## config.mk

```make
export PLATFORM = asap7
export DESIGN_NAME = spi_slave_if
export DESIGN_NICKNAME = d
export VERILOG_FILES = /design/src/rtl/spi_slave_if.sv
export SDC_FILE = /design/constraint.sdc
export NUM_CORES = 1
export LEC_CHECK = 0
export BUFFER_PORTS_ARGS = -buffer_cell BUFx2_ASAP7_75t_R
export CELL_PAD_IN_SITES_DETAIL_PLACEMENT = 0
export CELL_PAD_IN_SITES_GLOBAL_PLACEMENT = 1
export CORE_MARGIN = 1.5
export CORE_UTILIZATION = 42
export CORNER = TC
export CTS_CLUSTER_SIZE = 12
export DETAILED_ROUTE_END_ITERATION = 10
export GPL_TIMING_DRIVEN = 0
export MAX_ROUTING_LAYER = M5
export PLACE_DENSITY_LB_ADDON = 0.12
export REMOVE_ABC_BUFFERS = 1
export SYNTH_ARGS = -nofsm -noshare
export SYNTH_HDL_FRONTEND = slang
export SYNTH_SLANG_ARGS = --single-unit
```

## constraint.sdc

```tcl
# times in ps, capacitances in fF
create_clock -name clk -period 260 [get_ports clk]
set_clock_uncertainty 10 [all_clocks]
set_input_delay 78 -clock clk [delete_from_list [all_inputs] [get_ports clk]]
set_output_delay 78 -clock clk [all_outputs]
set_load 1 [all_outputs]
```

## src/rtl/spi_slave_if.sv

```systemverilog
// spi_slave_if: SPI mode-0 slave that bridges 32-bit master frames onto a
// simple register strobe interface running on the system clock.
//
// Frame (MSB first): [31:24] address, [23] cmd (0 write / 1 read),
// [22:16] ignored, [15:0] data.
//
// Ports
//   clk       system clock (the only clock used)
//   reset     synchronous active-high reset
//   spi_sclk  SPI clock from master (asynchronous, idle low)
//   spi_ssn   SPI slave select, active low (asynchronous)
//   spi_mosi  master-out data (asynchronous)
//   spi_miso  slave-out data, 0 outside the read data phase
//   wr_en     one-cycle write strobe
//   rd_req    one-cycle read request
//   addr      frame address, held until the next header completes
//   wdata     write data, valid with wr_en and held afterwards
//   rd_data   read data, sampled one clk after rd_req
module spi_slave_if #(
  parameter int unsigned ADDR_W = 8,
  parameter int unsigned DATA_W = 16
) (
  input  logic              clk,
  input  logic              reset,
  input  logic              spi_sclk,
  input  logic              spi_ssn,
  input  logic              spi_mosi,
  output logic              spi_miso,
  output logic              wr_en,
  output logic              rd_req,
  output logic [ADDR_W-1:0] addr,
  output logic [DATA_W-1:0] wdata,
  input  logic [DATA_W-1:0] rd_data
);

  localparam int unsigned CNT_W    = 5;
  localparam int unsigned HDR_LAST = 15;
  localparam int unsigned DAT_LAST = 31;
  localparam int unsigned CMD_BIT  = 15 - ADDR_W;

  typedef enum logic [2:0] {IDLE, HDR, WDAT, RDAT, DONE} state_t;

  state_t            r_state;
  logic [CNT_W-1:0]  r_cnt;
  logic              r_sclk_s1, r_sclk_s2, r_sclk_d;
  logic              r_ssn_s1, r_ssn_s2;
  logic              r_mosi_s1, r_mosi_s2;
  logic [1:0]        r_settle;
  logic              r_armed;
  logic              r_rd_ld;
  logic [DATA_W-2:0] r_shin;
  logic [DATA_W-2:0] r_shout;

  logic              w_sclk_rise;
  logic [DATA_W-1:0] w_word;

  assign w_sclk_rise = r_sclk_s2 & ~r_sclk_d;
  // Received word including the bit arriving on the current edge.
  assign w_word      = {r_shin, r_mosi_s2};

  always_ff @(posedge clk) begin
    if (reset) begin
      r_state   <= IDLE;
      r_cnt     <= '0;
      r_sclk_s1 <= 1'b0;
      r_sclk_s2 <= 1'b0;
      r_sclk_d  <= 1'b0;
      r_ssn_s1  <= 1'b1;
      r_ssn_s2  <= 1'b1;
      r_mosi_s1 <= 1'b0;
      r_mosi_s2 <= 1'b0;
      r_settle  <= '0;
      r_armed   <= 1'b0;
      r_rd_ld   <= 1'b0;
      r_shin    <= '0;
      r_shout   <= '0;
      spi_miso  <= 1'b0;
      wr_en     <= 1'b0;
      rd_req    <= 1'b0;
      addr      <= '0;
      wdata     <= '0;
    end else begin
      r_sclk_s1 <= spi_sclk;
      r_sclk_s2 <= r_sclk_s1;
      r_sclk_d  <= r_sclk_s2;
      r_ssn_s1  <= spi_ssn;
      r_ssn_s2  <= r_ssn_s1;
      r_mosi_s1 <= spi_mosi;
      r_mosi_s2 <= r_mosi_s1;
      wr_en     <= 1'b0;
      rd_req    <= 1'b0;
      r_rd_ld   <= rd_req;

      // The ssn synchronizer holds its forced-high reset value for a couple
      // of cycles; only trust it once it has settled, and only arm a new
      // frame after a genuine SSN high so a reset mid-frame is not mistaken
      // for a fresh falling edge.
      if (r_settle != 2'd3) begin
        r_settle <= r_settle + 2'd1;
      end
      if ((r_settle == 2'd3) && r_ssn_s2) begin
        r_armed <= 1'b1;
      end

      if (r_ssn_s2) begin
        r_state  <= IDLE;
        spi_miso <= 1'b0;
      end else begin
        case (r_state)
          IDLE: begin
            if (r_armed) begin
              r_state <= HDR;
              r_cnt   <= '0;
              r_armed <= 1'b0;
            end
          end
          HDR: begin
            if (w_sclk_rise) begin
              r_shin <= w_word[DATA_W-2:0];
              r_cnt  <= r_cnt + CNT_W'(1);
              if (r_cnt == CNT_W'(HDR_LAST)) begin
                addr <= w_word[15 -: ADDR_W];
                if (w_word[CMD_BIT]) begin
                  rd_req  <= 1'b1;
                  r_state <= RDAT;
                end else begin
                  r_state <= WDAT;
                end
              end
            end
          end
          WDAT: begin
            if (w_sclk_rise) begin
              r_shin <= w_word[DATA_W-2:0];
              r_cnt  <= r_cnt + CNT_W'(1);
              if (r_cnt == CNT_W'(DAT_LAST)) begin
                wdata   <= w_word;
                wr_en   <= 1'b1;
                r_state <= DONE;
              end
            end
          end
          RDAT: begin
            // Load happens inside the mandatory header/data gap, so it
            // cannot collide with a data-phase edge.
            if (r_rd_ld) begin
              r_shout  <= rd_data[DATA_W-2:0];
              spi_miso <= rd_data[DATA_W-1];
            end else if (w_sclk_rise) begin
              r_cnt <= r_cnt + CNT_W'(1);
              if (r_cnt == CNT_W'(DAT_LAST)) begin
                r_state  <= DONE;
                spi_miso <= 1'b0;
              end else begin
                spi_miso <= r_shout[DATA_W-2];
                r_shout  <= {r_shout[DATA_W-3:0], 1'b0};
              end
            end
          end
          DONE: begin
          end
          default: r_state <= IDLE;
        endcase
      end
    end
  end

endmodule

```

; Yosys cells after proc, flatten, opt, wreduce, memory -nomap -nowiden
; Cells that the tools add are included.
[word_totals]
ff_bits = 76
latch_bits = 0
mem_bits_rw = 0
mem_bits_ro = 0
in_bits = 21
output_inout_bits = 27
word_cells = 81
mem_count = 0
[classes]
add_sub_neg = 2
n_mul = 0
div = 0
n_lt_le_gt_ge = 0
eq_ne = 13
n_shift = 0
muxes = 24
bitwise_logic = 8
reduce_logical = 15
[op_table]
columns = operator, count
row1 = $mux 15, 3
row2 = $mux 3, 6
row3 = $reduce_and 4->1, 4
row4 = $mux 5, 3
row5 = $pmux 3 s5, 1
row6 = $pmux 5 s3, 1
row7 = $ne 2x2->1 const B, 6
row8 = $mux 1, 10
row9 = $not 1->1, 7
row10 = $eq 3x2->1 const B, 2
row11 = $add 5x1->5 const B, 1
row12 = $eq 5x4->1 const B, 1
row13 = $eq 5x5->1 const B, 1
row14 = $reduce_and 5->1, 1
row15 = $reduce_or 5->1, 1
row16 = $reduce_or 2->1, 2
row17 = $reduce_or 4->1, 1
row18 = $eq 3x1->1 const B, 1
row19 = $eq 3x3->1 const B, 1
row20 = $logic_not 3->1, 1
row21 = $reduce_and 3->1, 1
row22 = $reduce_bool 3->1, 1
row23 = $add 2x1->2 const B, 1
row24 = $eq 2x2->1 const B, 1
row25 = other kinds (4), 4

; Longest topological paths before layout
; Gate-level depths: netlist of run 1.
[logic_depth]
ltp_word = 6
mapped_depth = 8
ltp_nobuf = 5

; Worst setup path after synthesis of run 1
; No wires, ideal clock.
[synth_timing]
path_type = register to register
start = register r_cnt[1]
end = register addr[7]
setup_time_ps = 20.1
arrival_time_ps = 257.4
required_time_ps = 229.9
path_slack_ps = -27.6
path_stages_with_launch = 7
n_path_buf = 2
synth_period_minus_slack_ps = 287.6
path_cell_list = DFFHQNx1 OR4x2 OR5x1 BUFx6f BUFx12f NAND2x1 OA211x2
[synth_via]
elab_chain_len = 2
[synth_rtl]
columns = element, line_no
row1 = start: declaration, 44  ; logic [CNT_W-1:0] r_cnt;
row2 = start signal: assignment, 120  ; r_cnt <= r_cnt + CNT_W'(1);
row3 = start signal: assignment, 135  ; r_cnt <= r_cnt + CNT_W'(1);
row4 = start signal: assignment, 150  ; r_cnt <= r_cnt + CNT_W'(1);
row5 = $eq 5x4->1, 121  ; if (r_cnt == CNT_W'(HDR_LAST)) begin
row6 = $reduce_and 4->1 (no source line), -
row7 = end signal: assignment, 122  ; addr <= w_word[15 -: ADDR_W];
row8 = end: declaration, 31  ; output logic [ADDR_W-1:0] addr,
; No other way between the ends.
; A chain may end at the register's enable or synchronous reset.

; Worst setup path after layout of run 1
[layout_timing]
start = register r_cnt[1]
end = register wdata[15]
[layout_via]
elab_chain_len = 2
[layout_rtl]
columns = element, line_no
row1 = $eq 5x5->1, 136  ; if (r_cnt == CNT_W'(DAT_LAST)) begin
row2 = $reduce_and 4->1 (no source line), -
row3 = end signal: assignment, 137  ; wdata <= w_word;
row4 = end: declaration, 32  ; output logic [DATA_W-1:0] wdata,
; No other way between the ends.

==> impl_metrics.yaml, run 1 <==
worst_setup_path:
  cp_slowest_stage_delay_ps: 61
  crit_slowest_cell: "OR5x2"
  crit_path_cell_trace: "OR5x1, BUFx6f, OR5x2, BUFx3, OA211x2"
  path_max_fanout: 5
  cp.buffers_inverters: 2
  cp_top_family: "simple AND/OR/NAND/NOR gates"
  required_ps: 307
  startpoint_type: "register"
  cp_data_arrival_time_ps: 326
  endpoint_kind: "register"
  path_class: "register to register"
logic_synthesis:
  async_reset_ff_frac: 0
  ys_ff_latch: 76
  post-synth-top-area-fraction: 0.4443
  synth_top_area_cell: "DFFHQNx1"
  synth-compound-area-share: 0.2300
  netlist_area_um2: 49.88
  synth_flop_cell: "DFFHQNx1"
  avgSynthCellArea_um2: 0.1313
  yosys.area_share.simple: 0.2146
  syn_inst: 380
  synthAdderAreaFrac: 0
  ys_seq_area_frac: 0.4443
  synthXorXnorAreaFrac: 0
  synthTopCellsByCount: "DFFHQNx1, NAND2x1, INVx1"
  ys_types: 31
  synth_comb_area_leader: "compound AO/OA/AOI/OAI gates"
  ys_warn_count: 1
  synthTopCellsByArea: "DFFHQNx1, OA211x2, NAND2x1"
global_route:
  grt_util_m2: 0.1452
  grtUsagem3: 0.1076
  grt_usage: 0.07814
  grt-ovfl-total: 0
  grt.busiest_layer: "M2"
  grt_max_degree: 40
  use_m4: 0.01768
  grt_pass1_vias: 3190
  grt_pass1_wl_mm: 1.514
floorplanning:
  start_util: 0.4364
  row_count: 39
  core_um2: 114.3
  die_w_um: 13.90
  dieArea_um2: 193.1
  pin_count: 48
  die_h_um: 13.90
timing:
  rsz0062_at_grt: "yes"
  min_period_over_period: 1.071
  final-hold-violation-count: 0
  finalMaxSlewViolations: 0
  tightest_slew_ps: 101.9
  whs_ps: 22.83
  maxSlewHeadroom: 0.6817
  layout_setup_ws_ps: -18.42
  period_minus_slack_ps: 278.4
  finalSetupTns_ps: -669.6
  clock.fmax_mhz: 3592
  setup_viol_count_final: 47
clocking:
  path_clk_slew_ps: 22
  cts_buffer_depth: 2
  insertion_delay_ps: 62
  h-tree-depth: 3
  cts_tree: "built"
  cts.sink_count: 76
  numCtsBuffers: 9
  root_buffer: "BUFx4"
power:
  p_sw_uw: 127.7
  ir_drop_mv: 3.818
  p_leak_uw: 0.06543
  power_frac_comb: 0.041
  p_int_uw: 455.7
  clockPowerShare: 0.362
  sequentialPowerShare: 0.597
  p_per_area_nw_per_um2: 9745
  switching_share: 0.2189
routing:
  viasPerCell: 6.359
  wirelength_um: 944
  post_drt_wl_per_cell_um: 1.755
  drt-initial-drc-count: 64
  drc: 0
  final_antenna_net_count: 0
  via_count: 3421
  first_pass_iters: 4
cells_and_area:
  instances_no_fill: 538
  drive_above_1_share: 0.4391
  num_antenna_cells: 0
  nets: 477
  syn_to_final_growth_pct: 20.05
  nFillCells: 616
  fin_util: 0.5239
  stdcell_area_um2: 59.88
placed_design:
  dpl.hpwl_um: 525.5
  placed_area_um2: 53.14
  port_buffers: 47
  gp_congestion: 0.5361
  dp.cells: 481
min_path:
  hold_class: "input port to register"
status:
  status: "finished with violations"
  violations: "setup timing"
flow_run:
  maxCapViolCount: 0
per-stage QoR:
step / setup slack, ps / total power (uW)
final: -18.42 / 583.5
after floorplan: -93.85 / 373.8
after global routing: -22.88 / 599.0
after global placement: -152.9 / 382.8
after CTS: -16.80 / 586.9
after detailed placement: -134.3 / 384.3
power groups by stage:
stage / Clock [uW] / Sequential (uW) / Combinational (uW)
detailed placement: 0 / 363 / 21.3
CTS: 215 / 348 / 23.6
floorplan: 0 / 363 / 11.0
finish: 211 / 348 / 23.9
global placement: 0 / 363 / 19.8
global route: 226 / 348 / 25.2
metal layers:
metal | vias up | wire, um
M1 | 1420 | -
M6 | 0 | 0
M3 | 153 | 419
M5 | 0 | 32
M7 | - | 0
M4 | 27 | 61
M2 | 1821 | 431
layout make-up:
| class | instances | area, um^2 | share of cell area |
|---|---|---|---|
| tap | 78 | 2.274 | 0.03798 |
| clock inverter | 1 | 0.07290 | 0.001217 |
| inverter | 63 | 2.858 | 0.04772 |
| timing repair buffer | 84 | 7.655 | 0.1278 |
| multi-input combinational | 222 | 23.34 | 0.3898 |
| sequential | 76 | 22.22 | 0.3711 |
| clock buffer | 14 | 1.458 | 0.02435 |
repair_timing:
item	4_1_cts	5_1_grt
endpoints found under the setup margin	62	56
setup buffers	33	2
gates cloned	5	2
pin swaps	11	12
endpoints found under the hold margin	0	0
hold buffers	0	0
gates resized for setup	19	6
logic make-up after synthesis:
kind of cell	Yosys count
flops	76
compound gates	98
buf+inv	88
simple gates	118
worst paths after layout:
| kind | cells past startpoint | from | slack (ps) | to |
|---|---|---|---|---|
| setup / recovery | 5 | r_cnt[1] | -18 | wdata[15] |
| hold / removal | 2 | spi_sclk | 23 | r_sclk_s1 |
| setup reg to reg | 5 | r_cnt[1] | -18 | wdata[15] |
| hold reg to reg | 1 | r_ssn_s1 | 36 | r_ssn_s2 |
registers in the layout (all words and copies together) (netlist names):
name and cells:
wdata 16, spi_miso 1, r_ssn_s2 1, r_mosi_s1 1, addr 8, r_state 3, wr_en 1, r_mosi_s2 1
r_sclk_s1 1, r_ssn_s1 1, r_rd_ld 1, r_settle 2, rd_req 1, r_armed 1, r_shout 15, r_sclk_d 1
r_sclk_s2 1, r_cnt 5, r_shin 15
layout by cell type (no fill, tap or decap):
master	n
DFFHQNx2	4
OR4x1	2
INVx1	57
OA211x2	58
AO21x2	2
OR5x1	2
BUFx2	50
BUFx4f	1
OR5x2	3
OAI21x1	15
DFFHQNx1	72
INVx3	2
BUFx3	23
AND2x2	7
NAND2x1	73
OA22x2	1
OR4x2	1
AO21x1	10
AND4x2	2
BUFx16f	1
OA221x2	1
AND5x2	1
NAND3x2	1
OA21x2	9
NAND2x2	4
AOI21x1	4
NOR2x1	10
BUFx4	9
BUFx6f	13
INVx2	5
OA31x2	1
AOI221x1	2
BUFx10	1
OR2x2	2
AND3x1	5
OR3x1	6
Note: power is estimated with default switching activity, not from simulation.
==> run 2: changes to the inputs <==
--- a/config.mk
+++ b/config.mk
@@ -5,18 +5,18 @@
 export SDC_FILE = /design/constraint.sdc
 export NUM_CORES = 1
 export LEC_CHECK = 0
+export ABC_AREA = 1
 export BUFFER_PORTS_ARGS = -buffer_cell BUFx2_ASAP7_75t_R
 export CELL_PAD_IN_SITES_DETAIL_PLACEMENT = 0
 export CELL_PAD_IN_SITES_GLOBAL_PLACEMENT = 1
 export CORE_MARGIN = 1.5
-export CORE_UTILIZATION = 42
+export CORE_UTILIZATION = 46
 export CORNER = TC
 export CTS_CLUSTER_SIZE = 12
 export DETAILED_ROUTE_END_ITERATION = 10
 export GPL_TIMING_DRIVEN = 0
 export MAX_ROUTING_LAYER = M5
 export PLACE_DENSITY_LB_ADDON = 0.12
-export REMOVE_ABC_BUFFERS = 1
 export SYNTH_ARGS = -nofsm -noshare
 export SYNTH_HDL_FRONTEND = slang
 export SYNTH_SLANG_ARGS = --single-unit
==> constraint.sdc (replaced) <==
# times in ps, capacitances in fF
create_clock -name clk -period 305 [get_ports clk]
set_clock_uncertainty 10 [all_clocks]
set_input_delay 91.5 -clock clk [delete_from_list [all_inputs] [get_ports clk]]
set_output_delay 91.5 -clock clk [all_outputs]
set_load 1 [all_outputs]
==> run 2 against run 1 <==
  * The flow now finishes without violations
  * Critical endpoint is now r_shout[14]
  * Die area is 2.3% lower
  * Sequential power is 15% lower
  * Global-route usage is 0.51 points higher
==> impl_metrics.yaml, run 2 <==
cells_and_area:
  top_regs: "wdata x16, r_shin x15, r_shout x15"
  final_common_cell: "DFFHQNx1"
  nFillCells: 607
  syn_to_final_growth_pct: 17.32
  num_antenna_cells: 0
  largest_reg_flops: 16
  layout_common_cells: "DFFHQNx1, AOI21x1, BUFx2"
  stdcell_area_um2: 62.23
  top_register: "wdata"
  nets: 509
  fin_util: 0.5527
  drive_above_1_share: 0.3043
power:
  power_frac_comb: 0.039
  switching_share: 0.2153
  sequentialPowerShare: 0.538
  p_sw_uw: 118.5
  ir_drop_mv: 3.902
  total_power_uw: 550.6
  clockPowerShare: 0.423
  p_per_area_nw_per_um2: 8848
  p_int_uw: 432.0
  p_leak_uw: 0.06295
routing:
  post_drt_wl_per_cell_um: 1.685
  viasPerCell: 6.145
  final_antenna_net_count: 0
  wirelength_um: 962
  via_count: 3509
  drt-initial-drc-count: 69
  first_pass_iters: 2
  drc: 0
placed_design:
  placed_area_um2: 58.74
  dpl.hpwl_um: 691.9
  gp_congestion: 0.5357
  port_buffers: 47
floorplanning:
  pin_count: 48
  dieArea_um2: 188.7
  core_um2: 112.6
  start_util: 0.4711
  row_count: 39
  die_w_um: 13.74
  die_h_um: 13.74
worst_setup_path:
  startpoint_type: "register"
  crit_slowest_cell: "DFFHQNx1"
  cp_data_arrival_time_ps: 332
  crit_path_start: "r_cnt[2]"
  crit_path_cell_trace: "NOR2x1, NAND2x2, NOR2x2, NAND2x2, AND3x1, BUFx6f, BUFx12f, NAND2x1, AOI21x1"
  cp_slowest_stage_delay_ps: 68
  endpoint_kind: "register"
  path_max_fanout: 10
  path_class: "register to register"
  worst_path_most_repeated_cell: "NAND2x2"
  r2r-start: "r_cnt[2]"
  required_ps: 343
flow_run:
  maxCapViolCount: 0
logic_synthesis:
  synth_flop_cell: "DFFHQNx1"
  ys_warn_count: 1
  yosysMostFrequentCell: "DFFHQNx1"
  synth_nets: 437
  yosys.area_share.simple: 0.2081
  netlist_area_um2: 53.04
  synth_top_area_cell: "DFFHQNx1"
  ys_types: 25
  synth_comb_area_leader: "compound AO/OA/AOI/OAI gates"
  synthTopCellsByArea: "DFFHQNx1, AOI21x1, NAND2x1"
  synthXorXnorAreaFrac: 0.003024
  synth-compound-area-share: 0.2730
  async_reset_ff_frac: 0
  ys_seq_area_frac: 0.4178
  synthAdderAreaFrac: 0
  synthTopCellsByCount: "DFFHQNx1, AOI21x1, INVx1"
  ys_ff_latch: 76
  syn_inst: 416
  avgSynthCellArea_um2: 0.1275
  post-synth-top-area-fraction: 0.4178
timing:
  period_minus_slack_ps: 293.6
  final-hold-violation-count: 0
  whs_ps: 32.28
  setup_viol_count_final: 0
  finalMaxSlewViolations: 0
  clock.fmax_mhz: 3405
  min_period_over_period: 0.9628
  tightest_slew_ps: 67.34
  maxSlewHeadroom: 0.7896
global_route:
  grt_max_degree: 13
  grt_pass1_wl_mm: 1.604
  grt-ovfl-total: 0
  grt_usage: 0.08329
  grt_pass1_vias: 3358
clocking:
  path_clk_slew_ps: 25
  cts_buffer_depth: 2
  h-tree-depth: 3
  root_buffer: "BUFx4"
  cts.sink_count: 76
  cts_tree: "built"
  hold_buffers: 0
  insertion_delay_ps: 63
  numCtsBuffers: 9
status:
  status: "finished, final reports clean"
min_path:
  hold_class: "register to register"
  min_from: "r_ssn_s1"
-- run 2: cell count changes after synthesis, sizes merged, moves of 2 or more --
cell,change
OAI21,-10
AOI21,+61
OR5,-4
NAND2,-33
NAND3,+3
NOR2,+27
AO21,+26
OR3,+11
OR4,-3
OA21,+23
INV,-2
OA211,-58
-- run 2: metrics by stage --
stage	instances	setup slack, ps	TNS (ps)
2_1_floorplan	416	18.59	0
3_3_place_gp	541	-1.730	-4.621
3_5_place_dp	541	-1.817	-6.434
4_1_cts	558	6.088	0
5_1_grt	571	-0.5783	-1.702
6_report	571	11.36	0
-- run 2: final cells by class --
type | count | area (um^2) | share of cell area
clock buffer | 15 | 2.070 | 0.03327
sequential | 76 | 22.19 | 0.3566
inverter | 61 | 2.683 | 0.04311
timing repair buffer | 61 | 4.651 | 0.07474
multi-input combinational | 255 | 25.73 | 0.4135
tap | 78 | 2.274 | 0.03655
clock inverter | 1 | 0.07290 | 0.001172
buffer | 24 | 2.552 | 0.04100
-- run 2: cells by family after synthesis --
kind of cell	after synthesis
XOR/XNOR	1
AND/OR/NAND/NOR	118
flip-flops	76
AO/OA/AOI/OAI	136
buffers and inverters	85
-- run 2: power by group through the flow --
stage	combinational, uW	sequential, uW	clock [uW]
3_5_place_dp	20.9	309	0
5_1_grt	22.7	296	245
6_report	21.3	296	233
2_1_floorplan	14.1	309	0
4_1_cts	21.0	296	235
3_3_place_gp	20.9	309	0
-- run 2: path summary, 6_finish.rpt --
kind | to | slack [ps] | depth (start not counted)
max | r_shout[14] | 11 | 9
min | r_ssn_s2 | 32 | 1
max reg2reg | r_shout[14] | 11 | 9
min reg2reg | r_ssn_s2 | 32 | 1
-- run 2: layer usage --
metal	global-route usage	vias to the layer above	wire length (um)
M1	-	1477	-
M2	0.1570	1873	445
M3	0.1130	124	426
M4	0.01505	35	49
M5	0.02942	0	40
M6	-	0	0
M7	-	-	0
-- run 2: what timing repair did --
| action | 4_1_cts | 5_1_grt |
|---|---|---|
| pin swaps | 0 | 1 |
| setup buffers | 1 | 13 |
| endpoints found under the setup margin | 8 | 39 |
| resized for setup | 1 | 3 |
-- run 2: critical path, delay by kind of cell, from the launching register on --
kind,cells,cell delay [ps]
AOI/OAI and AO/OA,1,12
buffers and inverters,2,44
DFF,1,68
and+or+nand+nor,6,140
==> run 3: changes to the inputs <==
--- a/config.mk
+++ b/config.mk
@@ -9,7 +9,6 @@
 export BUFFER_PORTS_ARGS = -buffer_cell BUFx2_ASAP7_75t_R
 export CELL_PAD_IN_SITES_DETAIL_PLACEMENT = 0
 export CELL_PAD_IN_SITES_GLOBAL_PLACEMENT = 1
-export CORE_MARGIN = 1.5
 export CORE_UTILIZATION = 46
 export CORNER = TC
 export CTS_CLUSTER_SIZE = 12
==> run 3 against run 2 <==
  * Sequential share of layout area rose by 0.73 points
  * Via count shrank 0.94%
  * Register-to-register slack is essentially flat
  * Sequential power barely moved
  * Largest cell class unchanged
  * Highest routed layer unchanged
==> impl_metrics.yaml, run 3 (synthesis results as in run 2) <==
floorplanning:
  start_util: 0.4711
  core_um2: 112.6
  pin_count: 48
  die_w_um: 12.74
  die_h_um: 12.74
  row_count: 39
  dieArea_um2: 162.3
cells_and_area:
  nets: 502
  layout_common_cells: "DFFHQNx1, AOI21x1, BUFx2"
  num_antenna_cells: 0
  top_regs: "wdata x16, r_shin x15, r_shout x15"
  stdcell_area_um2: 60.97
  fin_util: 0.5416
  largest_reg_flops: 16
  drive_above_1_share: 0.2928
  syn_to_final_growth_pct: 14.95
  instances_no_fill: 563
  final_common_cell: "DFFHQNx1"
  top_register: "wdata"
global_route:
  grt-ovfl-total: 0
  grt_pass1_vias: 3330
  grt_usage: 0.09449
  grt_max_degree: 12
  grt_pass1_wl_mm: 1.526
routing:
  first_pass_iters: 3
  wirelength_um: 930
  final_antenna_net_count: 0
  drc: 0
  viasPerCell: 6.174
  post_drt_wl_per_cell_um: 1.652
  drt-initial-drc-count: 51
  via_count: 3476
placed_design:
  gp_congestion: 0.5338
  port_buffers: 47
  placed_area_um2: 58.74
  dp.cells: 541
  dpl.hpwl_um: 673.7
power:
  p_int_uw: 386.4
  p_leak_uw: 0.06039
  ir_drop_mv: 3.361
  p_per_area_nw_per_um2: 8159
  switching_share: 0.2230
  power_frac_comb: 0.043
  clockPowerShare: 0.361
  sequentialPowerShare: 0.596
  p_sw_uw: 111.0
clocking:
  cts_tree: "built"
  hold_buffers: 0
  h-tree-depth: 3
  numCtsBuffers: 9
  cts.sink_count: 76
  path_clk_slew_ps: 23
  cts_buffer_depth: 2
  root_buffer: "BUFx4"
  insertion_delay_ps: 62
worst_setup_path:
  r2r-start: "r_state[1]"
  worstSetupEndpoint: "addr[2]"
  required_ps: 346
  reg2reg_to: "addr[2]"
  path_class: "register to register"
  path_max_fanout: 10
  startpoint_type: "register"
  worst-r2r-setup-slack_ps: 13
  cp_data_arrival_time_ps: 333
  crit_path_start: "r_state[1]"
  endpoint_kind: "register"
  r2r_cells: 7
timing:
  tightest_slew_ps: 68.21
  rsz0062_at_grt: "yes"
  maxSlewHeadroom: 0.7869
  min_period_over_period: 0.9582
  whs_ps: 35.60
  finalMaxSlewViolations: 0
  finalSetupTns_ps: 0
  final-hold-violation-count: 0
  setup_viol_count_final: 0
  period_minus_slack_ps: 292.3
  clock.fmax_mhz: 3422
status:
  status: "finished, final reports clean"
flow_run:
  maxCapViolCount: 0
min_path:
  hold_class: "register to register"
run 3: cell type report:
| cell class | instances | area [um^2] |
|---|---|---|
| tap | 78 | 2.274 |
| sequential | 76 | 22.19 |
| multi-input combinational | 255 | 25.73 |
| clock buffer | 14 | 1.458 |
| buffer | 24 | 2.522 |
| timing repair buffer | 54 | 4.039 |
| clock inverter | 1 | 0.07290 |
| fill | 649 | 51.61 |
| inverter | 61 | 2.683 |
run 3: metrics by stage:
step / power (uW) / setup WS (ps)
2_1_floorplan: 322.9 / 18.59
3_3_place_gp: 329.8 / -1.579
3_5_place_dp: 330.0 / -2.099
4_1_cts: 500.9 / 7.007
5_1_grt: 512.3 / -0.7403
6_report: 497.5 / 12.74
run 3: power by group through the flow:
stage                     sequential (uW)  clock (uW)  combinational [uW]
after CTS                             296         183                21.0
final                                 296         180                21.3
after global routing                  296         193                22.6
after floorplan                       309           0                14.1
after detailed placement              309           0                21.0
after global placement                309           0                20.9
run 3: how the worst min path moves through the flow:
| stage | slack, ps | endpoint | cells past startpoint | from |
|---|---|---|---|---|
| 2_1_floorplan | 36 | r_ssn_s2 | 1 | r_ssn_s1 |
| 3_3_place_gp | 36 | r_ssn_s2 | 1 | r_ssn_s1 |
| 3_5_place_dp | 37 | r_ssn_s2 | 1 | r_ssn_s1 |
| 4_1_cts | 35 | r_sclk_s1 | 2 | spi_sclk |
| 5_1_grt | 33 | r_sclk_s1 | 2 | spi_sclk |
| 6_report | 36 | r_ssn_s2 | 1 | r_ssn_s1 |
run 3: what timing repair did:
action                     in CTS  in global routing
setup buffers                   1                  6
gates resized for setup         1                  2
setup endpoints to repair      10                 25
gates cloned                    0                  0
hold endpoints to repair        0                  0
run 3: per-layer routing:
layer | wire length [um] | track usage
M2 | 436 | 0.1827
M3 | 414 | 0.1282
M4 | 46 | 0.01709
M5 | 32 | 0.02950
M6 | 0 | -
M7 | 0 | -
run 3: critical path, cell delays in order, from the launching register on:
cell and delay [ps]:
DFFHQNx2 76, NAND2x1 27, NOR2x1 26, NAND2x1 25, INVx2 21, NAND2x2 32, BUFx3 36, OA21x2 26
